Note: the PDK is modified. The flow below ran on IHP SG13G2 with a modified .lib file, in which the cells' delays, pin capacitances and power were randomly rescaled. The results are therefore not those of the original IHP SG13G2. The other PDK files (.lef, .gds, wire RC) are unchanged.

### config.mk
export PLATFORM = ihp-sg13g2
export DESIGN_NAME = mapped_combiner_fifo
export DESIGN_NICKNAME = d
export VERILOG_FILES = /design/src/rtl/mapped_combiner_fifo_pkg.sv /design/src/rtl/mapped_combiner_fifo_sync_fifo.sv /design/src/rtl/mapped_combiner_fifo.sv
export SDC_FILE = /design/constraint.sdc
export NUM_CORES = 1
export LEC_CHECK = 0
export BUFFER_PORTS_ARGS = -buffer_cell sg13g2_buf_2
export CORE_MARGIN = 20
export CORE_UTILIZATION = 60
export DETAILED_ROUTE_END_ITERATION = 7
export GPL_TIMING_DRIVEN = 0
export HOLD_SLACK_MARGIN = 0.06
export LIB_FILES = /design/modified/sg13g2_stdcell_typ_1p20V_25C.lib
export PLACE_DENSITY = 0.78
export REMOVE_ABC_BUFFERS = 1
export SETUP_SLACK_MARGIN = 0.02
export SLEW_MARGIN = 10
export SYNTH_ARGS = -nofsm -noshare
export SYNTH_HDL_FRONTEND = slang
export SYNTH_HIERARCHICAL = 1
export SYNTH_SLANG_ARGS = --single-unit
### constraint.sdc
create_clock -name CLK -period 1.74 [get_ports CLK]
set_input_delay 0.522 -clock CLK [delete_from_list [all_inputs] [get_ports CLK]]
set_output_delay 0.522 -clock CLK [all_outputs]
set_load 0.02 [all_outputs]
### src/rtl/mapped_combiner_fifo_pkg.sv
// rtl/mapped_combiner_fifo_pkg.sv - address map and combine-mode encoding for mapped_combiner_fifo
package mapped_combiner_pkg;

    localparam logic [2:0] WR_MODE = 3'd6;
    localparam logic [2:0] WR_CLR  = 3'd7;

    localparam logic [2:0] RD_STATUS = 3'd0;
    localparam logic [2:0] RD_Y      = 3'd1;
    localparam logic [2:0] RD_YCNT   = 3'd2;
    localparam logic [2:0] RD_MODE   = 3'd3;
    localparam logic [2:0] RD_CNT    = 3'd4;

    typedef enum logic [1:0] {
        OP_OR  = 2'd0,
        OP_AND = 2'd1,
        OP_XOR = 2'd2,
        OP_ADD = 2'd3
    } op_e;

endpackage

### src/rtl/mapped_combiner_fifo_sync_fifo.sv
// rtl/mapped_combiner_fifo_sync_fifo.sv - circular-buffer FIFO with occupancy count, no bypass
module sync_fifo #(
    parameter int WIDTH = 8,
    parameter int DEPTH = 4
) (
    input  logic                     clk,
    input  logic                     rst,
    input  logic                     push,
    input  logic [WIDTH-1:0]         push_data,
    input  logic                     pop,
    output logic [WIDTH-1:0]         pop_data,
    output logic [$clog2(DEPTH):0]   count
);

    localparam int AW = $clog2(DEPTH);

    logic [WIDTH-1:0] mem [DEPTH];
    logic [AW-1:0]    wr_ptr;
    logic [AW-1:0]    rd_ptr;
    logic             full;
    logic             empty;
    logic             do_push;
    logic             do_pop;

    assign full     = (count == (AW+1)'(DEPTH));
    assign empty    = (count == '0);
    assign do_push  = push && !full;
    assign do_pop   = pop && !empty;
    // Head is read straight from storage, so a fresh write only shows once count moves
    assign pop_data = mem[rd_ptr];

    always_ff @(posedge clk) begin
        if (do_push) begin
            mem[wr_ptr] <= push_data;
        end
    end

    always_ff @(posedge clk) begin
        if (rst) begin
            wr_ptr <= '0;
            rd_ptr <= '0;
            count  <= '0;
        end else begin
            if (do_push) begin
                wr_ptr <= wr_ptr + 1'b1;
            end
            if (do_pop) begin
                rd_ptr <= rd_ptr + 1'b1;
            end
            case ({do_push, do_pop})
                2'b10:   count <= count + 1'b1;
                2'b01:   count <= count - 1'b1;
                default: count <= count;
            endcase
        end
    end

endmodule

### src/rtl/mapped_combiner_fifo.sv
// rtl/mapped_combiner_fifo.sv - NUM_CH input FIFOs combined by a selectable op into output FIFO Y
module mapped_combiner_fifo
    import mapped_combiner_pkg::*;
#(
    parameter int DATA_W  = 8,
    parameter int NUM_CH  = 2,
    parameter int DEPTH   = 4,
    parameter int Y_DEPTH = 4
) (
    input  logic              CLK,
    input  logic              RST,
    input  logic [2:0]        write_address,
    input  logic [DATA_W-1:0] write_data,
    input  logic              write_en,
    output logic              write_rdy,
    input  logic [2:0]        read_address,
    input  logic              read_en,
    output logic [DATA_W-1:0] read_data,
    output logic              read_rdy,
    output logic [DATA_W-1:0] counter_out,
    output logic [NUM_CH-1:0] in_ff_empty_n,
    output logic              y_ff_empty_n
);

    localparam int ICW = $clog2(DEPTH) + 1;
    localparam int YCW = $clog2(Y_DEPTH) + 1;

    logic [NUM_CH-1:0]             in_push;
    logic [NUM_CH-1:0]             in_full;
    logic [NUM_CH-1:0]             in_empty;
    logic [NUM_CH-1:0][DATA_W-1:0] in_head;
    logic [ICW-1:0]                in_count [NUM_CH];

    logic [DATA_W-1:0] y_head;
    logic [YCW-1:0]    y_count;
    logic              y_full;
    logic              y_empty;
    logic              y_pop;

    op_e               mode;
    logic [DATA_W-1:0] counter;
    logic [DATA_W-1:0] comb_res;
    logic              fire;
    logic              wr_rdy_raw;
    logic              wr_ok;
    logic [DATA_W-1:0] rd_data;
    logic              rd_rdy;

    for (genvar c = 0; c < NUM_CH; c++) begin : g_in
        sync_fifo #(.WIDTH(DATA_W), .DEPTH(DEPTH)) u_in_fifo (
            .clk       (CLK),
            .rst       (RST),
            .push      (in_push[c]),
            .push_data (write_data),
            .pop       (fire),
            .pop_data  (in_head[c]),
            .count     (in_count[c])
        );
        assign in_full[c]  = (in_count[c] == ICW'(DEPTH));
        assign in_empty[c] = (in_count[c] == '0);
    end

    sync_fifo #(.WIDTH(DATA_W), .DEPTH(Y_DEPTH)) u_y_fifo (
        .clk       (CLK),
        .rst       (RST),
        .push      (fire),
        .push_data (comb_res),
        .pop       (y_pop),
        .pop_data  (y_head),
        .count     (y_count)
    );

    assign y_full  = (y_count == YCW'(Y_DEPTH));
    assign y_empty = (y_count == '0);
    // Both conditions come from registered counts, so a same-cycle pop of Y never unblocks
    assign fire    = (&(~in_empty)) && !y_full;

    always_comb begin
        wr_rdy_raw = 1'b1;
        for (int c = 0; c < NUM_CH; c++) begin
            if (write_address == 3'(c)) begin
                wr_rdy_raw = !in_full[c];
            end
        end
    end

    assign write_rdy = !RST && wr_rdy_raw;
    assign wr_ok     = write_en && write_rdy;

    always_comb begin
        in_push = '0;
        for (int c = 0; c < NUM_CH; c++) begin
            in_push[c] = wr_ok && (write_address == 3'(c));
        end
    end

    always_comb begin
        comb_res = in_head[0];
        for (int c = 1; c < NUM_CH; c++) begin
            case (mode)
                OP_OR:   comb_res = comb_res | in_head[c];
                OP_AND:  comb_res = comb_res & in_head[c];
                OP_XOR:  comb_res = comb_res ^ in_head[c];
                default: comb_res = comb_res + in_head[c];
            endcase
        end
    end

    always_ff @(posedge CLK) begin
        if (RST) begin
            mode    <= OP_OR;
            counter <= '0;
        end else begin
            if (wr_ok && write_address == WR_MODE) begin
                mode <= op_e'(write_data[1:0]);
            end
            if (wr_ok && write_address == WR_CLR) begin
                counter <= '0;
            end else if (fire) begin
                counter <= counter + 1'b1;
            end
        end
    end

    always_comb begin
        rd_data = '0;
        rd_rdy  = 1'b1;
        case (read_address)
            RD_STATUS: rd_data = DATA_W'({~in_full, ~y_empty});
            RD_Y: begin
                rd_data = y_head;
                rd_rdy  = !y_empty;
            end
            RD_YCNT:   rd_data = DATA_W'(y_count);
            RD_MODE:   rd_data = DATA_W'(mode);
            RD_CNT:    rd_data = counter;
            default:   rd_data = '0;
        endcase
    end

    assign read_rdy      = !RST && rd_rdy;
    assign read_data     = RST ? '0 : rd_data;
    assign y_pop         = read_en && read_rdy && (read_address == RD_Y);
    assign counter_out   = counter;
    assign in_ff_empty_n = RST ? '0 : ~in_empty;
    assign y_ff_empty_n  = !RST && !y_empty;

endmodule

### ihp-sg13g2_excerpts/config.mk
# Some lines of ihp-sg13g2/config.mk
# A value set with ?= is a default, which the design's own settings replace.
export DONT_USE_CELLS += \
sg13g2_lgcp_1 \
sg13g2_sighold \
sg13g2_slgcp_1 \
sg13g2_dfrbp_2
export CORE_MARGIN ?= 17.5
export PLACE_DENSITY ?= 0.65
export MIN_ROUTING_LAYER    ?= Metal2
export MAX_ROUTING_LAYER    ?= Metal5
### ihp-sg13g2_excerpts/tech.lef
# Some lines of ihp-sg13g2/lef/sg13g2_tech.lef
LAYER Metal1
  TYPE ROUTING ;
  DIRECTION HORIZONTAL ;
  PITCH 0.42 ;
  WIDTH 0.16 ;
END Metal1
LAYER Metal2
  TYPE ROUTING ;
  DIRECTION VERTICAL ;
  PITCH 0.48 ;
  WIDTH 0.20 ;
END Metal2
LAYER Metal3
  TYPE ROUTING ;
  DIRECTION HORIZONTAL ;
  PITCH 0.42 ;
  WIDTH 0.20 ;
END Metal3
LAYER Metal4
  TYPE ROUTING ;
  DIRECTION VERTICAL ;
  PITCH 0.48 ;
  WIDTH 0.20 ;
END Metal4
LAYER Metal5
  TYPE ROUTING ;
  DIRECTION HORIZONTAL ;
  PITCH 0.42 ;
  WIDTH 0.20 ;
END Metal5
# Some lines of ihp-sg13g2/lef/sg13g2_stdcell.lef
SITE CoreSite
  CLASS CORE ;
  SIZE 0.48 BY 3.78 ;
END CoreSite
### ihp-sg13g2_excerpts/setRC.tcl
# Some lines of ihp-sg13g2/setRC.tcl
# Resistance in kohm and capacitance in pF, per um of wire. Final timing uses extracted values instead.
set_layer_rc -layer Metal2 -resistance 2.53519E-03 -capacitance 1.69121E-04
set_layer_rc -layer Metal3 -resistance 1.54329E-03 -capacitance 1.82832E-04
set_layer_rc -layer Metal4 -resistance 6.31424E-04 -capacitance 1.66454E-04
set_layer_rc -layer Metal5 -resistance 6.84051E-04 -capacitance 8.57431E-05
set_wire_rc -signal -resistance 2.07259E-03 -capacitance 1.73072E-04
set_wire_rc -clock -resistance 2.48603E-03 -capacitance 1.44812E-04
### ihp-sg13g2_excerpts/modified/cells.lib
/* modified .lib (not the original values) */
/* An excerpt, not the whole library; the values are the modified ones that the flow read. Cells:
   for some kinds of gate, the type with the most instances after synthesis (run 1). It also covers
   part of the worst setup path after layout (run 1). Delay tables are given for some arcs of that
   path, cut to the rows and columns near its slews and loads. The other tables are samples, cut to
   their first index points. Other cells, attributes and tables are omitted. */
/* /design/modified/sg13g2_stdcell_typ_1p20V_25C.lib (modified) */
library (sg13g2_stdcell_typ_1p20V_25C) {
  delay_model : table_lookup;
  capacitive_load_unit (1,pf);
  leakage_power_unit : "1pW";
  time_unit : "1ns";
  voltage_unit : "1V";
  input_threshold_pct_fall : 50;
  input_threshold_pct_rise : 50;
  nom_voltage : 1.2;
  output_threshold_pct_fall : 50;
  output_threshold_pct_rise : 50;
  slew_lower_threshold_pct_fall : 20;
  slew_lower_threshold_pct_rise : 20;
  slew_upper_threshold_pct_fall : 80;
  slew_upper_threshold_pct_rise : 80;
  power_lut_template (POWER_7x7ds1) {
    variable_1 : input_transition_time;
    variable_2 : total_output_net_capacitance;
  }
  lu_table_template (TIMING_DELAY_7x7ds1) {
    variable_1 : input_net_transition;
    variable_2 : total_output_net_capacitance;
  }
  power_lut_template (passive_POWER_7x1ds1) {
    variable_1 : input_transition_time;
  }
  cell (sg13g2_a21oi_1) {
    area : 9.072;
    cell_leakage_power : 97.3055;
    pin (Y) {
      direction : "output";
      function : "!((A1*A2)+B1)";
      max_capacitance : 0.3;
      timing () {
        related_pin : "A2";
        timing_sense : negative_unate;
        timing_type : combinational;
        cell_fall (TIMING_DELAY_7x7ds1) {
          index_1 ("0.0186, 0.0966, 0.174");
          index_2 ("0.001, 0.0234");
          values ( \
            "0.0327948, 0.103682", \
            "0.0543939, 0.131687", \
            "0.0685919, 0.155942" \
          );
        }
      }
      internal_power () {
        related_pin : "B1";
        rise_power (POWER_7x7ds1) {
          index_1 ("0.0186, 0.0966, 0.174");
          index_2 ("0.001, 0.0234");
          values ( \
            "0.00280007, 0.00335874", \
            "0.00272585, 0.00304801", \
            "0.00291813, 0.00295243" \
          );
        }
      }
    }
    pin (A1) {
      direction : "input";
      capacitance : 0.00403865;
      rise_capacitance : 0.00400113;
      fall_capacitance : 0.00407617;
    }
    pin (A2) {
      direction : "input";
      capacitance : 0.00408632;
      rise_capacitance : 0.0041484;
      fall_capacitance : 0.00402423;
    }
    pin (B1) {
      direction : "input";
      capacitance : 0.00385691;
      rise_capacitance : 0.00395139;
      fall_capacitance : 0.00376244;
    }
  }
  cell (sg13g2_and2_1) {
    area : 9.072;
    cell_leakage_power : 232.561;
    pin (X) {
      direction : "output";
      function : "(A*B)";
      max_capacitance : 0.3;
      timing () {
        related_pin : "A";
        timing_sense : positive_unate;
        timing_type : combinational;
        cell_rise (TIMING_DELAY_7x7ds1) {
          index_1 ("0.0186, 0.0966");
          index_2 ("0.001, 0.0234");
          values ( \
            "0.0503861, 0.102662", \
            "0.0748503, 0.127866" \
          );
        }
      }
    }
    pin (A) {
      direction : "input";
      capacitance : 0.00310192;
      rise_capacitance : 0.00310413;
      fall_capacitance : 0.0030997;
    }
    pin (B) {
      direction : "input";
      capacitance : 0.00309407;
      rise_capacitance : 0.00315919;
      fall_capacitance : 0.00302894;
    }
  }
  cell (sg13g2_buf_2) {
    area : 9.072;
    cell_leakage_power : 183.36;
    pin (X) {
      direction : "output";
      function : "A";
      max_capacitance : 0.6;
      timing () {
        related_pin : "A";
        timing_sense : positive_unate;
        timing_type : combinational;
        cell_rise (TIMING_DELAY_7x7ds1) {
          index_1 ("0.0186, 0.0966");
          index_2 ("0.001, 0.0468, 0.078");
          values ( \
            "0.044294, 0.0996996, 0.134274", \
            "0.0738716, 0.130131, 0.164668" \
          );
        }
        cell_fall (TIMING_DELAY_7x7ds1) {
          index_1 ("0.0186, 0.0966");
          index_2 ("0.001, 0.0468, 0.078");
          values ( \
            "0.0482277, 0.0968287, 0.124588", \
            "0.0768897, 0.126518, 0.154344" \
          );
        }
      }
    }
    pin (A) {
      direction : "input";
      capacitance : 0.00374554;
      rise_capacitance : 0.00380809;
      fall_capacitance : 0.00368299;
    }
  }
  cell (sg13g2_dfrbpq_1) {
    area : 48.9888;
    cell_leakage_power : 689.197;
    pin (Q) {
      direction : "output";
      function : "IQ";
      max_capacitance : 0.3;
      timing () {
        related_pin : "CLK";
        timing_sense : non_unate;
        timing_type : rising_edge;
        cell_rise (TIMING_DELAY_7x7ds1) {
          index_1 ("0.0186, 0.0966, 0.174");
          index_2 ("0.001, 0.0234");
          values ( \
            "0.0812822, 0.115209", \
            "0.100819, 0.135045", \
            "0.114167, 0.14833" \
          );
        }
      }
    }
    pin (CLK) {
      direction : "input";
      capacitance : 0.00290816;
      rise_capacitance : 0.00311782;
      fall_capacitance : 0.00266357;
      internal_power () {
        rise_power (passive_POWER_7x1ds1) {
          index_1 ("0.0186, 0.0966, 0.174");
          values ( \
            "0.00894791, 0.00863501, 0.00865639" \
          );
        }
      }
    }
    pin (D) {
      direction : "input";
      capacitance : 0.0014906;
      rise_capacitance : 0.00148001;
      fall_capacitance : 0.00150121;
    }
    pin (RESET_B) {
      direction : "input";
      capacitance : 0.00534099;
      rise_capacitance : 0.00535142;
      fall_capacitance : 0.0053323;
    }
    ff (IQ,IQN) {
      clear : "RESET_B'";
      clocked_on : "CLK";
      next_state : "D";
    }
  }
  cell (sg13g2_inv_1) {
    area : 5.4432;
    cell_leakage_power : 86.9444;
    pin (Y) {
      direction : "output";
      function : "!(A)";
      max_capacitance : 0.3;
      timing () {
        related_pin : "A";
        timing_sense : negative_unate;
        timing_type : combinational;
        cell_rise (TIMING_DELAY_7x7ds1) {
          index_1 ("0.0186, 0.0966");
          index_2 ("0.001, 0.0234");
          values ( \
            "0.0133671, 0.055183", \
            "0.0258917, 0.0827964" \
          );
        }
      }
    }
    pin (A) {
      direction : "input";
      capacitance : 0.00392841;
      rise_capacitance : 0.0039993;
      fall_capacitance : 0.00385752;
    }
  }
  cell (sg13g2_mux2_1) {
    area : 18.144;
    cell_leakage_power : 295.607;
    pin (X) {
      direction : "output";
      function : "(!S*A0)+(S*A1)";
      max_capacitance : 0.3;
      timing () {
        related_pin : "A0";
        timing_sense : positive_unate;
        timing_type : combinational;
        cell_rise (TIMING_DELAY_7x7ds1) {
          index_1 ("0.0186, 0.0966");
          index_2 ("0.001, 0.0234, 0.039");
          values ( \
            "0.0521009, 0.0986729, 0.127947", \
            "0.0755211, 0.122313, 0.15165" \
          );
        }
      }
      internal_power () {
        related_pin : "S";
        rise_power (POWER_7x7ds1) {
          index_1 ("0.0186, 0.0966");
          index_2 ("0.001, 0.0234");
          values ( \
            "0.00889523, 0.00926822", \
            "0.00880572, 0.0091598" \
          );
        }
      }
    }
    pin (A0) {
      direction : "input";
      capacitance : 0.00347569;
      rise_capacitance : 0.00352876;
      fall_capacitance : 0.0034226;
    }
    pin (A1) {
      direction : "input";
      capacitance : 0.00360576;
      rise_capacitance : 0.00365862;
      fall_capacitance : 0.0035529;
    }
    pin (S) {
      direction : "input";
      capacitance : 0.00631289;
      rise_capacitance : 0.00637074;
      fall_capacitance : 0.00625504;
    }
  }
  cell (sg13g2_nand2_1) {
    area : 7.2576;
    cell_leakage_power : 129.181;
    pin (Y) {
      direction : "output";
      function : "!(A*B)";
      max_capacitance : 0.3;
      timing () {
        related_pin : "A";
        timing_sense : negative_unate;
        timing_type : combinational;
        cell_rise (TIMING_DELAY_7x7ds1) {
          index_1 ("0.0186, 0.0966, 0.174");
          index_2 ("0.001, 0.0234, 0.039");
          values ( \
            "0.0127221, 0.0486418, 0.0728538", \
            "0.0244751, 0.0725273, 0.097603", \
            "0.0303404, 0.0914525, 0.119523" \
          );
        }
      }
    }
    pin (A) {
      direction : "input";
      capacitance : 0.0043289;
      rise_capacitance : 0.00439146;
      fall_capacitance : 0.00426633;
    }
    pin (B) {
      direction : "input";
      capacitance : 0.00446718;
      rise_capacitance : 0.00464405;
      fall_capacitance : 0.0042903;
    }
  }
  cell (sg13g2_nor2_1) {
    area : 7.2576;
    cell_leakage_power : 87.8989;
    pin (Y) {
      direction : "output";
      function : "!(A+B)";
      max_capacitance : 0.3;
    }
    pin (A) {
      direction : "input";
      capacitance : 0.00465224;
      rise_capacitance : 0.00460864;
      fall_capacitance : 0.00469585;
    }
    pin (B) {
      direction : "input";
      capacitance : 0.00446616;
      rise_capacitance : 0.00457894;
      fall_capacitance : 0.00435337;
    }
  }
  cell (sg13g2_nor2b_1) {
    area : 9.072;
    pin (Y) {
      direction : "output";
      function : "!(A+!B_N)";
      max_capacitance : 0.3;
      timing () {
        related_pin : "B_N";
        timing_sense : positive_unate;
        timing_type : combinational;
        cell_rise (TIMING_DELAY_7x7ds1) {
          index_1 ("0.0186, 0.0966, 0.174");
          index_2 ("0.001, 0.0234");
          values ( \
            "0.0661394, 0.186943", \
            "0.0969947, 0.218026", \
            "0.11683, 0.238028" \
          );
        }
      }
    }
    pin (A) {
      direction : "input";
      capacitance : 0.00447292;
      rise_capacitance : 0.00458599;
      fall_capacitance : 0.00435986;
    }
    pin (B_N) {
      direction : "input";
      capacitance : 0.00346687;
      rise_capacitance : 0.00351308;
      fall_capacitance : 0.00342068;
    }
  }
  cell (sg13g2_nor2b_2) {
    area : 12.7008;
    pin (Y) {
      direction : "output";
      function : "!(A+!B_N)";
      max_capacitance : 0.6;
      timing () {
        related_pin : "B_N";
        timing_sense : positive_unate;
        timing_type : combinational;
        cell_rise (TIMING_DELAY_7x7ds1) {
          index_1 ("0.0966, 0.174");
          index_2 ("0.001, 0.0468");
          values ( \
            "0.107257, 0.231957", \
            "0.130484, 0.255913" \
          );
        }
      }
    }
    pin (A) {
      direction : "input";
      capacitance : 0.00867762;
      rise_capacitance : 0.00891681;
      fall_capacitance : 0.00843845;
    }
    pin (B_N) {
      direction : "input";
      capacitance : 0.00410112;
      rise_capacitance : 0.00416928;
      fall_capacitance : 0.00403296;
    }
  }
  cell (sg13g2_o21ai_1) {
    area : 9.072;
    cell_leakage_power : 115.242;
    pin (Y) {
      direction : "output";
      function : "!((A1+A2)*B1)";
      max_capacitance : 0.3;
      timing () {
        related_pin : "A1";
        timing_sense : negative_unate;
        timing_type : combinational;
        cell_rise (TIMING_DELAY_7x7ds1) {
          index_1 ("0.0186, 0.0966");
          index_2 ("0.001, 0.0234");
          values ( \
            "0.0360944, 0.120759", \
            "0.0514881, 0.138257" \
          );
        }
      }
    }
    pin (A1) {
      direction : "input";
      capacitance : 0.00370871;
      rise_capacitance : 0.0038106;
      fall_capacitance : 0.00360681;
    }
    pin (A2) {
      direction : "input";
      capacitance : 0.00367466;
      rise_capacitance : 0.00388029;
      fall_capacitance : 0.00346903;
    }
    pin (B1) {
      direction : "input";
      capacitance : 0.00353059;
      rise_capacitance : 0.00362958;
      fall_capacitance : 0.0034316;
    }
  }
  cell (sg13g2_or2_1) {
    area : 9.072;
    cell_leakage_power : 179.236;
    pin (X) {
      direction : "output";
      function : "(A+B)";
      max_capacitance : 0.3;
      timing () {
        related_pin : "A";
        timing_sense : positive_unate;
        timing_type : combinational;
        cell_rise (TIMING_DELAY_7x7ds1) {
          index_1 ("0.0186, 0.0966");
          index_2 ("0.001, 0.0234, 0.039");
          values ( \
            "0.052421, 0.113777, 0.15417", \
            "0.0869833, 0.148826, 0.189268" \
          );
        }
      }
    }
    pin (A) {
      direction : "input";
      capacitance : 0.00261688;
      rise_capacitance : 0.00260686;
      fall_capacitance : 0.00262688;
    }
    pin (B) {
      direction : "input";
      capacitance : 0.00243495;
      rise_capacitance : 0.0024899;
      fall_capacitance : 0.00237999;
    }
  }
  cell (sg13g2_tiehi) {
    area : 7.2576;
    cell_leakage_power : 61.5501;
    pin (L_HI) {
      direction : "output";
      function : "1";
    }
  }
  cell (sg13g2_xor2_1) {
    area : 14.5152;
    cell_leakage_power : 253.199;
    pin (X) {
      direction : "output";
      function : "(A^B)";
      max_capacitance : 0.3;
      timing () {
        related_pin : "A";
        timing_sense : non_unate;
        timing_type : combinational;
        cell_rise (TIMING_DELAY_7x7ds1) {
          index_1 ("0.0186, 0.0966, 0.174");
          index_2 ("0.001, 0.0234");
          values ( \
            "0.0516791, 0.167787", \
            "0.0768588, 0.196915", \
            "0.092268, 0.221434" \
          );
        }
      }
    }
    pin (A) {
      direction : "input";
      capacitance : 0.00867536;
      rise_capacitance : 0.00877861;
      fall_capacitance : 0.00857209;
    }
    pin (B) {
      direction : "input";
      capacitance : 0.00775477;
      rise_capacitance : 0.00787732;
      fall_capacitance : 0.00763222;
    }
  }
}
(results with the modified .lib)
## After elaboration in Yosys (flattened, before gate mapping)

Memories as Yosys holds them, arrays and structs flattened. A register that Yosys moved wholly into a read port is not among the register bits.
Index checks and enable logic that the tools add are counted.

- Reduce and logical (&&, ||, !) cells: 35
- Bitwise gates (word level): 6
- Add/subtract/negate cells: 14
- Multiplexer cells: 22
- Equality and inequality tests: 18

Operators with widths:

| operator | count |
|---|---|
| 8-bit one-hot mux with 5 select lines | 1 |
| 8-bit one-hot mux with 3 select lines | 1 |
| 3-bit == test (second input constant) | 6 |
| 3-bit one-hot mux with 2 select lines | 3 |
| 1-bit logical AND | 17 |
| 3-bit logical NOT | 5 |
| 2-bit two-way mux | 7 |
| 2-bit by 1-bit adder with 2-bit output (second input constant) | 6 |
| 3-bit by 1-bit adder with 3-bit output (second input constant) | 3 |
| 1-bit two-way mux | 9 |
| 3-bit by 1-bit subtractor with 3-bit output (second input constant) | 3 |
| 8-bit by 1-bit adder with 8-bit output (second input constant) | 1 |
| 8-bit adder | 1 |
| 8-bit bitwise AND | 1 |
| 2-bit by 1-bit == test with 1-bit output (second input constant) | 4 |
| 2-bit == test (second input constant) | 4 |
| 8-bit two-way mux | 1 |
| 8-bit bitwise OR | 1 |
| 8-bit XOR | 1 |
| 1-bit logical NOT | 7 |
| 3-bit by 1-bit == test with 1-bit output (second input constant) | 2 |
| 3-bit by 2-bit == test with 1-bit output (second input constant) | 2 |
| 2-bit nonzero test | 3 |
| 2-bit inverter | 2 |
| 4 further kinds | 4 |

- Word-level logic and storage cells: 109
- RAM bits: 96
- Output and inout port bits: 21
- Memories kept: 3
- Bits in registers: 31
- Bits of input ports: 18

Memory list:

| name | depth | bits a word | read ports | clocked after memory_dff | write ports | RTL line | RTL |
|---|---|---|---|---|---|---|---|
| g_in[0].u_in_fifo.mem | 4 | 8 | 1 | 1 | 1 | mapped_combiner_fifo_sync_fifo.sv:17 | `logic [WIDTH-1:0] mem [DEPTH];` |
| g_in[1].u_in_fifo.mem | 4 | 8 | 1 | 1 | 1 | mapped_combiner_fifo_sync_fifo.sv:17 |  |
| u_y_fifo.mem | 4 | 8 | 1 | 1 | 1 | mapped_combiner_fifo_sync_fifo.sv:17 |  |

## Longest topological paths before layout

Gate-level depths: netlist (run 1).

- Word-level depth: 10
- Mapped depth: 8
- Mapped depth without buffers: 7

## Cells and area by module

Netlist (run 1), hierarchy kept.

By module, submodules not included:

| module | area an instance (um^2) | instances | sequential area each (um^2) | cells an instance |
|---|---|---|---|---|
| sync_fifo | 3351.2 | 3 | 2008.5 | 126 |
| mapped_combiner_fifo | 2385.6 | 1 | 489.9 | 201 |

## Worst setup path before layout (run 1)

OpenSTA, ideal clock, no wires.

- Path type: in2out
- From: input read_address[2]
- To: output read_data[3]
- Required time: 1.218 ns
- Stages on the path: 3
- Buffers on the path: 0
- Data arrival time: 0.925 ns
- Setup slack: 0.293 ns
- Cell sequence: nor2b_1 -> a22oi_1 -> nor2_1

- Word-level cells in the longest chain between the ends: 3
- Elaborated cells between the ends (all ways): 7
- Classes of those cells: 4 x eq/ne; 2 x mux; 1 x reduce/logical

RTL lines:

| what | RTL line | RTL |
|---|---|---|
| start: declaration | mapped_combiner_fifo.sv:16 | `input logic [2:0] read_address,` |
| 3-bit == test (tied with other cells) | mapped_combiner_fifo.sv:128 | `case (read_address)` |
| 8-bit one-hot mux with 5 select lines (*) | mapped_combiner_fifo.sv:128 |  |
| 8-bit two-way mux (*) | mapped_combiner_fifo.sv:142 | `assign read_data = RST ? '0 : rd_data;` |
| end: declaration | mapped_combiner_fifo.sv:18 | `output logic [DATA_W-1:0] read_data,` |

Every way passes the cells marked *; elsewhere a longest branch is shown, timed or not.

## Worst setup path after layout (run 1)

- From: input read_address[0]
- To: output read_rdy

- Word-level cells in the longest chain between the ends: 3

RTL lines:

| what | RTL line | RTL |
|---|---|---|
| 3-bit by 1-bit == test with 1-bit output | mapped_combiner_fifo.sv:128 |  |
| 1-bit two-way mux | mapped_combiner_fifo.sv:128 |  |
| 1-bit logical AND | mapped_combiner_fifo.sv:141 | `assign read_rdy = !RST && rd_rdy;` |
| end: declaration | mapped_combiner_fifo.sv:19 | `output logic read_rdy,` |

No other way between the ends.

## The excerpt's cells in the synthesized netlist (run 1)

Cells by type:

| library cell | count | total area (um^2) |
|---|---|---|
| dfrbpq_1 | 133 | 6515.5 |
| mux2_1 | 101 | 1832.5 |
| nor2_1 | 44 | 319.3 |
| a21oi_1 | 41 | 372.0 |
| nand2_1 | 18 | 130.6 |
| o21ai_1 | 16 | 145.2 |
| xor2_1 | 14 | 203.2 |
| inv_1 | 14 | 76.2 |
| nor2b_1 | 12 | 108.9 |
| and2_1 | 10 | 90.7 |
| buf_2 | 7 | 63.5 |
| or2_1 | 6 | 54.4 |
| tiehi | 4 | 29.0 |
| nor2b_2 | 1 | 12.7 |
| other types (20) | 158 | 2485.4 |
| all cells | 579 | 12439.2 |

## Worst setup path after layout (run 1), arc by arc

Extracted parasitics: loads include the wires, and delays are computed at the effective capacitance, not at the whole load.

- Path type: in2out
- Input arrival: 0.5220 ns

Arc by arc:

| library cell | pins | edge in and out | input wire delay (ns) | input slew (ns) | output load (pF) | cell delay (ns) | output arrival (ns) |
|---|---|---|---|---|---|---|---|
| buf_2 | A -> X | rise -> rise | 0.0000 | 0.0001 | 0.0596 | 0.1058 | 0.6278 |
| nor2b_2 | B_N -> Y | rise -> rise | 0.0009 | 0.1009 | 0.0412 | 0.2178 | 0.8465 |
| nor2b_1 | B_N -> Y | rise -> rise | 0.0006 | 0.1712 | 0.0052 | 0.1386 | 0.9857 |
| a21oi_1 | A2 -> Y | rise -> fall | 0.0000 | 0.0558 | 0.0057 | 0.0585 | 1.0443 |
| buf_2 | A -> X | fall -> fall | 0.0000 | 0.0608 | 0.0232 | 0.0874 | 1.1317 |

- Data arrival time: 1.1320 ns
- Required time: 1.2180 ns
- Setup slack: 0.0860 ns

(results with the modified .lib)
==> impl_metrics.csv, run 1 <==
group,metric,value,unit
timing,rsz0062_at_grt,"no",
grt,antenna_found_initial,0,
timing,setup_viol,0,
setup_path,crit_required,1220,ps
clock_tree,insertion_delay,330,ps
timing,finalMaxSlewViolations,0,
power,power.total,7.71,mW
placement,placed_area,0.0138,mm2
floorplanning,fp.dieH,184,um
timing,period_needed,1650,ps
placement,gp_congestion,0.509,
floorplanning,fp-row-count,37,
route,first_iter_violations,249,
route,wire_per_inst,26.2,um
clock_tree,clock_path_buffers,3,
route,drt_wl_total,21.5,mm
setup_path,arrival,1130,ps
synth,syn_inst,579,
timing,maxSlewHeadroom,0.810,
cells_and_area,fin_nets,836,
floorplanning,die_w,184,um
setup_path,critical_path.max_stage_delay,220,ps
setup_path,cp_max_fo,8,
placement,dp_hpwl,15.7,mm
cells_and_area,fin_util,0.769,
clock_tree,cts_num_sinks,133,
power,p_leak,455,nW
route,viasPerCell,6.10,
power,vdd_drop_max,4.13,mV
timing,final.setup_skew,13.9,ps
setup_path,worstSetupPathType,"primary input to output port",
route,route.metal3.wl,8.98,mm
route,wl_metal2,11.5,mm
floorplanning,initial_core_util,0.620,
setup_path,cp-start-kind,"primary input",
timing,worst_pin_slew,477,ps
setup_path,r2r_slack,150,ps
clock_tree,cts-buffers-inserted,49,
power,power_density,500,mW/mm2
setup_path,cpMaxStageDelayCell,"nor2b_2",
flow_run,drv_cap,0,
timing,clock.fmax,605,MHz
grt,grt_max_degree,17,
min_path,min_path_type,"flip-flop to flip-flop",
timing,fin_crit_sh,0.951,
placement,port_buffers,38,
cells_and_area,n_antenna_cell,0,
outcome,status,"finished, violations left",
route,num_vias,5007,
setup_path,critPathMostFrequentCell,"buf_2",
synth,synth_warnings,6,
floorplanning,core-area,0.0201,mm2
floorplanning,dieArea,0.0339,mm2
cells_and_area,areaGrowthSynthToFinish,24.1,%
cells_and_area,design_area,0.0154,mm2
outcome,violations,"max-fanout violations",
clock_tree,htreeDepth,5,
grt,grt_pass1_wl,34.7,mm
grt,gr-total-overflow,0,
timing,fanout_violations,1,
floorplanning,taps,0,
synth,synth-seq-cells,133,
synth,ys_seq_area_frac,0.524,
synth,synth_area,0.0124,mm2
grt,grt_pass1_vias,5223,
cells_and_area,drive_gt1_frac,0.134,
floorplanning,pin_count,39,
setup_path,crit_path_end_kind,"output port",
clock_tree,ctsRootBufferMaster,"buf_8",
timing,final-hold-violation-count,0,
route,ant_nets,0,
route,metal4_length,976,um
setup_path,path_cells,"buf_2 -> nor2b_2 -> nor2b_1 -> a21oi_1 -> buf_2",
clock_tree,cts_tree,"built",
grt,grt_usage,0.0886,
synth,synth.distinct_cells,34,
route,first_pass_iters,4,
synth,synth_area_per_cell,21.5,um2
route,drc,0,
clock_tree,cts_hold_buf,0,
clock_tree,clk_pin_slew,20,ps
power breakdown:
| group | total, mW | internal, mW | switching [mW] |
|---|---|---|---|
| clock network | 3.54 | 2.21 | 1.33 |
| registers | 3.50 | 3.46 | 0.0381 |
| logic | 0.672 | 0.262 | 0.410 |
cells by family after synthesis:
| family | synth area share |
|---|---|
| buffers and inverters | 0.0171 |
| AND/OR/NAND/NOR | 0.143 |
| flip-flops | 0.524 |
| AO/OA/AOI/OAI | 0.0614 |
| other | 0.00233 |
| multiplexers | 0.227 |
| XOR/XNOR | 0.0257 |
worst paths after layout:
check,start,end,depth (start not counted)
setup / recovery,read_address[0],read_rdy,5
hold / removal,u_y_fifo/mem[3][3],u_y_fifo/mem[3][3],1
setup reg to reg,g_in[1].u_in_fifo/count[0],u_y_fifo/mem[1][1],11
hold reg to reg,u_y_fifo/mem[3][3],u_y_fifo/mem[3][3],1
through the flow:
stage,instances,hold slack [ps],setup slack [ps],TNS (ps)
6_report,821,176,86.0,0
5_1_grt,821,179,30.9,0
4_1_cts,821,177,41.2,0
3_5_place_dp,765,174,-218,-8180
3_3_place_gp,731,173,-818,-36500
2_1_floorplan,693,168,-288,-7020
cell type report:
class                           count  area (um2)
Sequential cell                   133        6520
Multi-Input combinational cell    413        5690
Fill cell                         758        4640
Clock buffer                       54        1540
Tie cell                          133         965
Timing Repair Buffer               74         648
Inverter                           14        76.2
state kept, by name, indices dropped and copies added (netlist names), 3 cells and up, named ones only:
register	count
u_y_fifo/mem	32
counter_out	8
g_in.u_in_fifo/count	6
u_y_fifo/count	3
g_in.u_in_fifo/rd_ptr	4
g_in.u_in_fifo/mem	64
g_in.u_in_fifo/wr_ptr	4
synth_stat cells:
master / instances / area (um2)
nand2_1: 18 / 131
or4_1: 1 / 14.5
a22oi_1: 9 / 97.6
nor4_1: 6 / 65.3
nor2b_1: 12 / 109
nor3_1: 13 / 118
mux4_1: 26 / 991
nor2_2: 5 / 54.4
tiehi: 4 / 29.0
or2_1: 6 / 54.4
xor2_1: 14 / 203
xnor2_1: 8 / 116
buf_4: 2 / 29.0
a21oi_1: 41 / 372
nand2b_1: 16 / 145
a21o_1: 6 / 76.2
a221oi_1: 5 / 72.6
dfrbpq_1: 133 / 6520
or3_2: 3 / 43.5
and2_1: 10 / 90.7
nand4_1: 5 / 54.4
nor2b_2: 1 / 12.7
nor3_2: 6 / 98.0
o21ai_1: 16 / 145
or2_2: 1 / 10.9
buf_1: 6 / 43.5
nand3_1: 16 / 145
inv_1: 14 / 76.2
and3_1: 9 / 114
nor2_1: 44 / 319
buf_2: 7 / 63.5
mux2_1: 101 / 1830
nand3b_1: 12 / 152
and4_1: 3 / 43.5
per-layer routing:
metal | vias up | global-route usage | share of wire
Metal1 | 2599 | - | -
Metal2 | 2264 | 0.234 | 0.53
Metal3 | 139 | 0.131 | 0.42
Metal4 | 5 | 0.00188 | 0.045
Metal5 | - | 0 | 0.0035
worst max-delay path, delay by kind of cell:
family	cells	cell delay, ps
compound gates	1	60
simple gates	2	360
buf+inv	2	200
placed cells by master (no fill, tap or decap), types with 14 or more instances in the layout:
| master | netlist | routed |
|---|---|---|
| a21oi_1 | 41 | 41 |
| buf_1 | 6 | 37 |
| buf_16 | 0 | 16 |
| buf_2 | 7 | 39 |
| buf_8 | 0 | 35 |
| dfrbpq_1 | 133 | 133 |
| inv_1 | 14 | 14 |
| mux2_1 | 101 | 101 |
| mux4_1 | 26 | 26 |
| nand2_1 | 18 | 17 |
| nand2b_1 | 16 | 16 |
| nand3_1 | 16 | 16 |
| nor2_1 | 44 | 44 |
| o21ai_1 | 16 | 16 |
| tiehi | 4 | 133 |
| xor2_1 | 14 | 14 |
repair_timing:
item / CTS / global route
pin swaps: 2 / 1
gates resized for setup: 2 / 4
setup buffers: 2 / 1
gates cloned: 0 / 0
setup endpoints to repair: 18 / 28
Note: power is estimated with default switching activity, not from simulation.
==> run 2: changes to the inputs <==
==> constraint.sdc (replaced) <==
create_clock -name CLK -period 1.74 [get_ports CLK]
set_input_delay 0.261 -clock CLK [delete_from_list [all_inputs] [get_ports CLK]]
set_output_delay 0.261 -clock CLK [all_outputs]
set_load 0.02 [all_outputs]
(results with the modified .lib)
==> run 2 against run 1 <==
Effect of this change:
- the run still ends with max-fanout violations unresolved
- clock power hardly changed
- critical path depth is 6 higher
- hold slack worse by 93 ps
- total power hardly changed
- critical path type is now flip-flop to flip-flop
- highest routed layer is now Metal4
==> impl_metrics.csv, run 2 (synthesis gave the netlist of run 1 again) <==
group,metric,value,unit
setup_path,rr_worst_depth,11,
setup_path,crit_required,2000,ps
floorplanning,core-area,0.0201,mm2
setup_path,arrival,1850,ps
floorplanning,initial_core_util,0.620,
timing,whs,82.9,ps
cells_and_area,area.sequential,0.00652,mm2
grt,grtUsagemetal4,0.00188,
placement,port_buffers,38,
power,power_density,500,mW/mm2
clock_tree,cts_num_sinks,133,
flow_run,drv_cap,0,
min_path,hold_end,"g_in[1].u_in_fifo/mem[2][1]",
clock_tree,htreeDepth,5,
clock_tree,cts-buffers-inserted,49,
floorplanning,fp.dieH,184,um
min_path,holdPathStages,2,
route,num_vias,5001,
floorplanning,fp-row-count,37,
grt,busiest_layer,"Metal2",
floorplanning,dieArea,0.0339,mm2
clock_tree,clk_pin_slew,20,ps
timing,setup_slack,151,ps
power,combinationalPowerShare,0.087,
route,drt_wl_total,21.5,mm
timing,fanout_violations,1,
placement,place_ws,-19.2,ps
setup_path,cp-start-kind,"flip-flop",
route,viasPerCell,6.09,
placement,gp_congestion,0.509,
route,wl_metal2,11.7,mm
grt,gr-total-overflow,0,
power,p_seq_frac,0.454,
timing,finalMaxSlewViolations,0,
grt,grt_pass1_vias,5216,
timing,clock.fmax,629,MHz
floorplanning,die_w,184,um
clock_tree,insertion_delay,330,ps
clock_tree,cts_tree,"built",
timing,final.setup_skew,12.5,ps
cells_and_area,fin_nets,836,
setup_path,crit-reg2reg-launch,"g_in[1].u_in_fifo/count[0]",
cells_and_area,areaGrowthSynthToFinish,24.0,%
outcome,status,"finished, violations left",
power,p_switching,1.79,mW
power,intPower,5.93,mW
cells_and_area,regMostFlops,"g_in.u_in_fifo/mem",
placement,dp_hpwl,15.7,mm
grt,grt_max_degree,17,
setup_path,r2r_end,"u_y_fifo/mem[1][1]",
cells_and_area,final_cell_mix,"dfrbpq_1, tiehi, mux2_1",
timing,maxSlewHeadroom,0.804,
grt,metal3_usage,0.130,
floorplanning,taps,0,
route,metal4_length,776,um
route,wire_per_inst,26.2,um
grt,grt_pass1_wl,34.7,mm
outcome,violations,"max-fanout violations",
setup_path,cp_max_fo,8,
setup_path,worstSetupPathType,"flip-flop to flip-flop",
cells_and_area,n_antenna_cell,0,
timing,setup_viol,0,
cells_and_area,multi_input_area,0.00569,mm2
timing,fin_crit_sh,0.913,
clock_tree,ctsRootBufferMaster,"buf_8",
route,first_iter_violations,257,
min_path,min_path_type,"primary input to flip-flop",
power,p_leak,455,nW
cells_and_area,n_fill_cell,762,
timing,period_needed,1590,ps
cells_and_area,largest_register_ffs,64,
route,route.metal3.wl,8.99,mm
route,first_pass_iters,4,
grt,metal2_usage,0.235,
timing,worst_pin_slew,492,ps
setup_path,r2r_slack,150,ps
floorplanning,pin_count,39,
route,ant_nets,0,
timing,rsz0062_at_grt,"no",
grt,grt_usage,0.0886,
clock_tree,clock_path_buffers,3,
min_path,min_from,"write_data[1]",
power,clkPwrFrac,0.459,
power,vdd_drop_max,4.11,mV
route,drc,0,
grt,antenna_found_initial,0,
timing,final-hold-violation-count,0,
setup_path,crit_path_end_kind,"flip-flop",
power,swShare,0.231,
cells_and_area,drive_gt1_frac,0.132,
==> run 2: cell types whose count changed in the layout (fill, tap and decap cells not counted) <==
cell,change
or2_1,+1
or2_2,-1
buf_4,-1
buf_1,+1
==> run 2: final cells by class <==
type                            instances  share of cell area
Clock buffer                           54              0.0999
Inverter                               14             0.00494
Multi-Input combinational cell        413               0.369
Sequential cell                       133               0.422
Tie cell                              133              0.0626
Timing Repair Buffer                   74              0.0415
==> run 2: how the worst max path moves through the flow <==
stage	from	to	slack [ps]	cells after the start
2_1_floorplan	g_in[1].u_in_fifo/count[0]	u_y_fifo/mem[0][0]	-290	5
3_3_place_gp	u_y_fifo/count[1]	u_y_fifo/mem[2][5]	-820	5
3_5_place_dp	g_in[1].u_in_fifo/count[0]	u_y_fifo/mem[2][1]	-20	10
4_1_cts	g_in[1].u_in_fifo/count[0]	u_y_fifo/mem[1][1]	50	11
5_1_grt	g_in[1].u_in_fifo/count[0]	u_y_fifo/mem[1][1]	30	11
6_report	g_in[1].u_in_fifo/count[0]	u_y_fifo/mem[1][1]	150	11
==> run 2: layer usage <==
metal / share of wire / up-vias
Metal1: - / 2600
Metal2: 0.55 / 2262
Metal3: 0.42 / 139
Metal4: 0.036 / 0
Metal5: 0 / -
==> run 2: power groups by stage <==
| stage | clock [mW] | combinational (mW) | sequential (mW) |
|---|---|---|---|
| floorplan | 0 | 0.505 | 3.51 |
| global placement | 0 | 0.624 | 3.52 |
| detailed placement | 0 | 0.657 | 3.52 |
| CTS | 3.58 | 0.662 | 3.50 |
| global route | 3.73 | 0.737 | 3.51 |
| finish | 3.54 | 0.672 | 3.50 |
==> run 2: metrics by stage <==
stage	util	power (mW)	area, um2	std cells	TNS (ps)
CTS	0.768	7.75	15400	821	0
global placement	0.677	4.14	13600	731	-32450
detailed placement	0.689	4.18	13800	765	-148
global route	0.769	7.97	15400	821	0
floorplan	-	4.02	13200	693	-7020
finish	0.769	7.72	15400	821	0
==> run 2: what timing repair did <==
| item | CTS | global route |
|---|---|---|
| endpoints found under the setup margin | 13 | 16 |
| hold buffers | 0 | 0 |
| gates cloned | 0 | 0 |
| gates resized for setup | 0 | 3 |
| setup buffers | 2 | 0 |
| pin swaps | 2 | 0 |
==> run 2: worst max-delay path, cell delays in order, from the launching register on <==
cell	delay, ps
dfrbpq_1	90
buf_1	80
buf_1	160
nor2_2	110
a221oi_1	110
buf_1	120
buf_1	170
buf_2	150
nand2_1	40
a21oi_1	160
and2_2	210
mux2_1	120
==> run 3: changes to the inputs <==
ABC_AREA = 1   (was default)
CORE_UTILIZATION = 61   (was 60)
PLACE_DENSITY = 0.79   (was 0.78)
(results with the modified .lib)
==> run 3 against run 2 <==
Effect of this change:
- the run still ends with max-fanout violations unresolved
- count of clock-buffer cells in the layout stayed put
- sequential share of layout area fell by 1.3 points
- highest routed layer is now Metal5
- die area grew 2.4%
- critical endpoint is now u_y_fifo/mem[1][7]
- largest power group is now sequential cells
- via count is 31% higher
- global-route usage is 0.90 points higher
- design area increased by 3.2%
- clock skew is 7.0 ps lower
- non-clock buffer count rose by 11
- area after synthesis grew 4.7%
==> impl_metrics.csv, run 3 <==
group,metric,value,unit
clock_tree,ctsRootBufferMaster,"buf_8",
route,drt_wl_total,24.3,mm
cells_and_area,n_fill_cell,930,
clock_tree,clk_pin_slew,20,ps
timing,final-hold-violation-count,0,
timing,maxSlewHeadroom,0.915,
clock_tree,cts_setup_buffers,0,
setup_path,crit_required,2010,ps
power,vdd_drop_max,8.74,mV
timing,worst_pin_slew,212,ps
synth,synth_area,0.0130,mm2
grt,grt_max_degree,17,
timing,period_needed,1540,ps
route,wire_per_inst,20.4,um
cells_and_area,fin_util,0.780,
clock_tree,htreeDepth,5,
cells_and_area,largest_register_ffs,64,
timing,final.setup.tns,0,ps
timing,fin_crit_sh,0.885,
synth,synth_top_area_frac,0.500,
cells_and_area,final_cell_mix,"o21ai_1, nand2_1, inv_1",
cells_and_area,n_antenna_cell,0,
synth,synth_area_per_cell,13.7,um2
setup_path,critical_path.max_stage_delay,180,ps
cells_and_area,fin_nets,1206,
setup_path,rr_worst_depth,23,
setup_path,r2r_slack,200,ps
outcome,status,"finished, violations left",
timing,finalMaxSlewViolations,0,
cells_and_area,regMostFlops,"g_in.u_in_fifo/mem",
timing,final.setup_skew,5.48,ps
setup_path,critPathMostFrequentCell,"nand2_1",
floorplanning,fp-row-count,37,
floorplanning,dieArea,0.0346,mm2
route,ant_nets,0,
placement,dp_hpwl,17.6,mm
setup_path,crit_buf_inv,6,
setup_path,arrival,1810,ps
cells_and_area,area.sequential,0.00652,mm2
synth,synth-seq-cells,133,
synth,synthTopCellsByArea,"dfrbpq_1, o21ai_1, nand2_1",
placement,port_buffers,38,
setup_path,crit_path_end_kind,"flip-flop",
timing,fanout_violations,1,
setup_path,critical-path-top-delay-family,"buffers and inverters",
clock_tree,cts-buffers-inserted,49,
outcome,violations,"max-fanout violations",
floorplanning,pin_count,39,
synth,syn_inst,948,
floorplanning,taps,0,
min_path,min_path_type,"primary input to flip-flop",
grt,antenna_found_initial,0,
clock_tree,clock_path_buffers,3,
floorplanning,fp.dieH,186,um
grt,grt_pass1_vias,6389,
cells_and_area,areaGrowthSynthToFinish,22.2,%
power,power_density,521,mW/mm2
placement,gp_congestion,0.474,
synth,yosys_most_used_dff,"dfrbpq_1",
route,num_vias,6543,
synth,yosysMostFrequentCell,"o21ai_1",
cells_and_area,multi_input_area,0.00502,mm2
setup_path,worstSetupPathType,"flip-flop to flip-flop",
route,first_pass_iters,5,
clock_tree,cts_num_sinks,133,
setup_path,path_cells,"buf_1 -> buf_1 -> buf_1 -> inv_1 -> o21ai_1 -> inv_1 -> o21ai_1 -> o21ai_1 -> nand2_1 -> nand2_1 -> nand3_1 -> nand3_1 -> nand3_1 -> nand2_1 -> nand2_1 -> nand2_1 -> nand2_1 -> nand2_1 -> nand2_1 -> nand3_1 -> nand2_1 -> inv_1 -> o21ai_1",
power,p_leak,425,nW
clock_tree,cts_hold_buf,0,
setup_path,r2r_end,"u_y_fifo/mem[1][7]",
setup_path,endpoint,"u_y_fifo/mem[1][7]",
timing,setup_viol,0,
grt,grt_pass1_wl,39.0,mm
route,drc,0,
setup_path,cp-start-kind,"flip-flop",
timing,clock.fmax,649,MHz
cells_and_area,final_common_cell,"o21ai_1",
synth,synth_warnings,6,
clock_tree,cts_tree,"built",
floorplanning,core-area,0.0204,mm2
synth,synth.distinct_cells,20,
setup_path,cpMaxStageDelayCell,"buf_1",
setup_path,cp_max_fo,8,
clock_tree,insertion_delay,330,ps
timing,rsz0062_at_grt,"no",
floorplanning,die_w,186,um
grt,gr-total-overflow,0,
cells_and_area,drive_gt1_frac,0.106,
flow_run,drv_cap,0,
synth,netlist_top_cells_count,"o21ai_1, nand2_1, inv_1",
clock_tree,cts_resized,0,
floorplanning,initial_core_util,0.638,
synth,netlist.top_cell.by_area,"dfrbpq_1",
route,viasPerCell,5.49,
grt,grt_usage,0.0976,
synth,ys_seq_area_frac,0.500,
setup_path,cp.depth,23,
route,first_iter_violations,384,
[run 3: cell count changes in the layout (fill, tap and decap cells not counted), moves of 41 or more]
cell	before	now
inv_1	14	184
mux2_1	101	0
nor2_1	44	0
nand2_1	17	189
o21ai_1	16	233
a21oi_1	41	0
nand3_1	16	74
[run 3: area by class of cell]
class | instances | area share
repair buffers | 85 | 0.0431
multi-input cells | 578 | 0.315
flip-flops and latches | 133 | 0.409
clock buffers | 54 | 0.0968
tie cells | 133 | 0.0606
inverters | 208 | 0.0750
[run 3: how the worst min path moves through the flow]
stage	from	end	slack [ps]	cells past startpoint
finish	write_data[5]	g_in[0].u_in_fifo/mem[2][5]	80	3
global route	write_data[5]	g_in[0].u_in_fifo/mem[2][5]	60	3
CTS	write_data[5]	g_in[0].u_in_fifo/mem[2][5]	60	3
detailed placement	u_y_fifo/mem[3][6]	u_y_fifo/mem[3][6]	140	2
global placement	u_y_fifo/mem[3][3]	u_y_fifo/mem[3][3]	140	2
floorplan	g_in[0].u_in_fifo/mem[3][0]	g_in[0].u_in_fifo/mem[3][0]	140	2
[run 3: worst reg2reg max path, stage delays in order, from the launching register on]
cell and delay [ps]:
dfrbpq_1 90, buf_1 130, buf_1 180, buf_1 170, inv_1 140, o21ai_1 60
inv_1 20, o21ai_1 20, o21ai_1 60, nand2_1 50, nand2_1 50, nand3_1 30
nand3_1 70, nand3_1 40, nand2_1 30, nand2_1 40, nand2_1 30, nand2_1 40
nand2_1 40, nand2_1 20, nand3_1 40, nand2_1 20, inv_1 50, o21ai_1 50
[run 3: power by group]
part | switching (mW) | internal [mW] | total (mW)
sequential | 0.124 | 3.63 | 3.76
clock | 1.33 | 2.21 | 3.54
combinational | 0.701 | 0.298 | 0.999
[run 3: cells by family after synthesis]
family | synth area share
AOI/OAI and AO/OA | 0.167
DFF | 0.500
xor gates and xnor gates | 0.00780
buffers and inverters | 0.113
and+or+nand+nor | 0.210
other | 0.00223
[run 3: routing by layer]
layer | routed length (um) | track usage | vias to the layer above
Metal5 | 46 | 0 | -
Metal4 | 920 | 0 | 4
Metal3 | 9740 | 0.145 | 173
Metal2 | 13600 | 0.258 | 2898
Metal1 | - | - | 3468
[run 3: through the flow]
stage               cell area (um2)  cells  hold slack, ps  setup WS, ps  power [mW]
global route                  15900   1191            61.9          58.9        8.62
global placement              14000   1090             143           209        4.72
detailed placement            14400   1137             145           228        4.76
finish                        15900   1191            79.7           200        8.30
CTS                           15900   1191            62.7           237        8.32
floorplan                     13700   1052             139           535        4.50
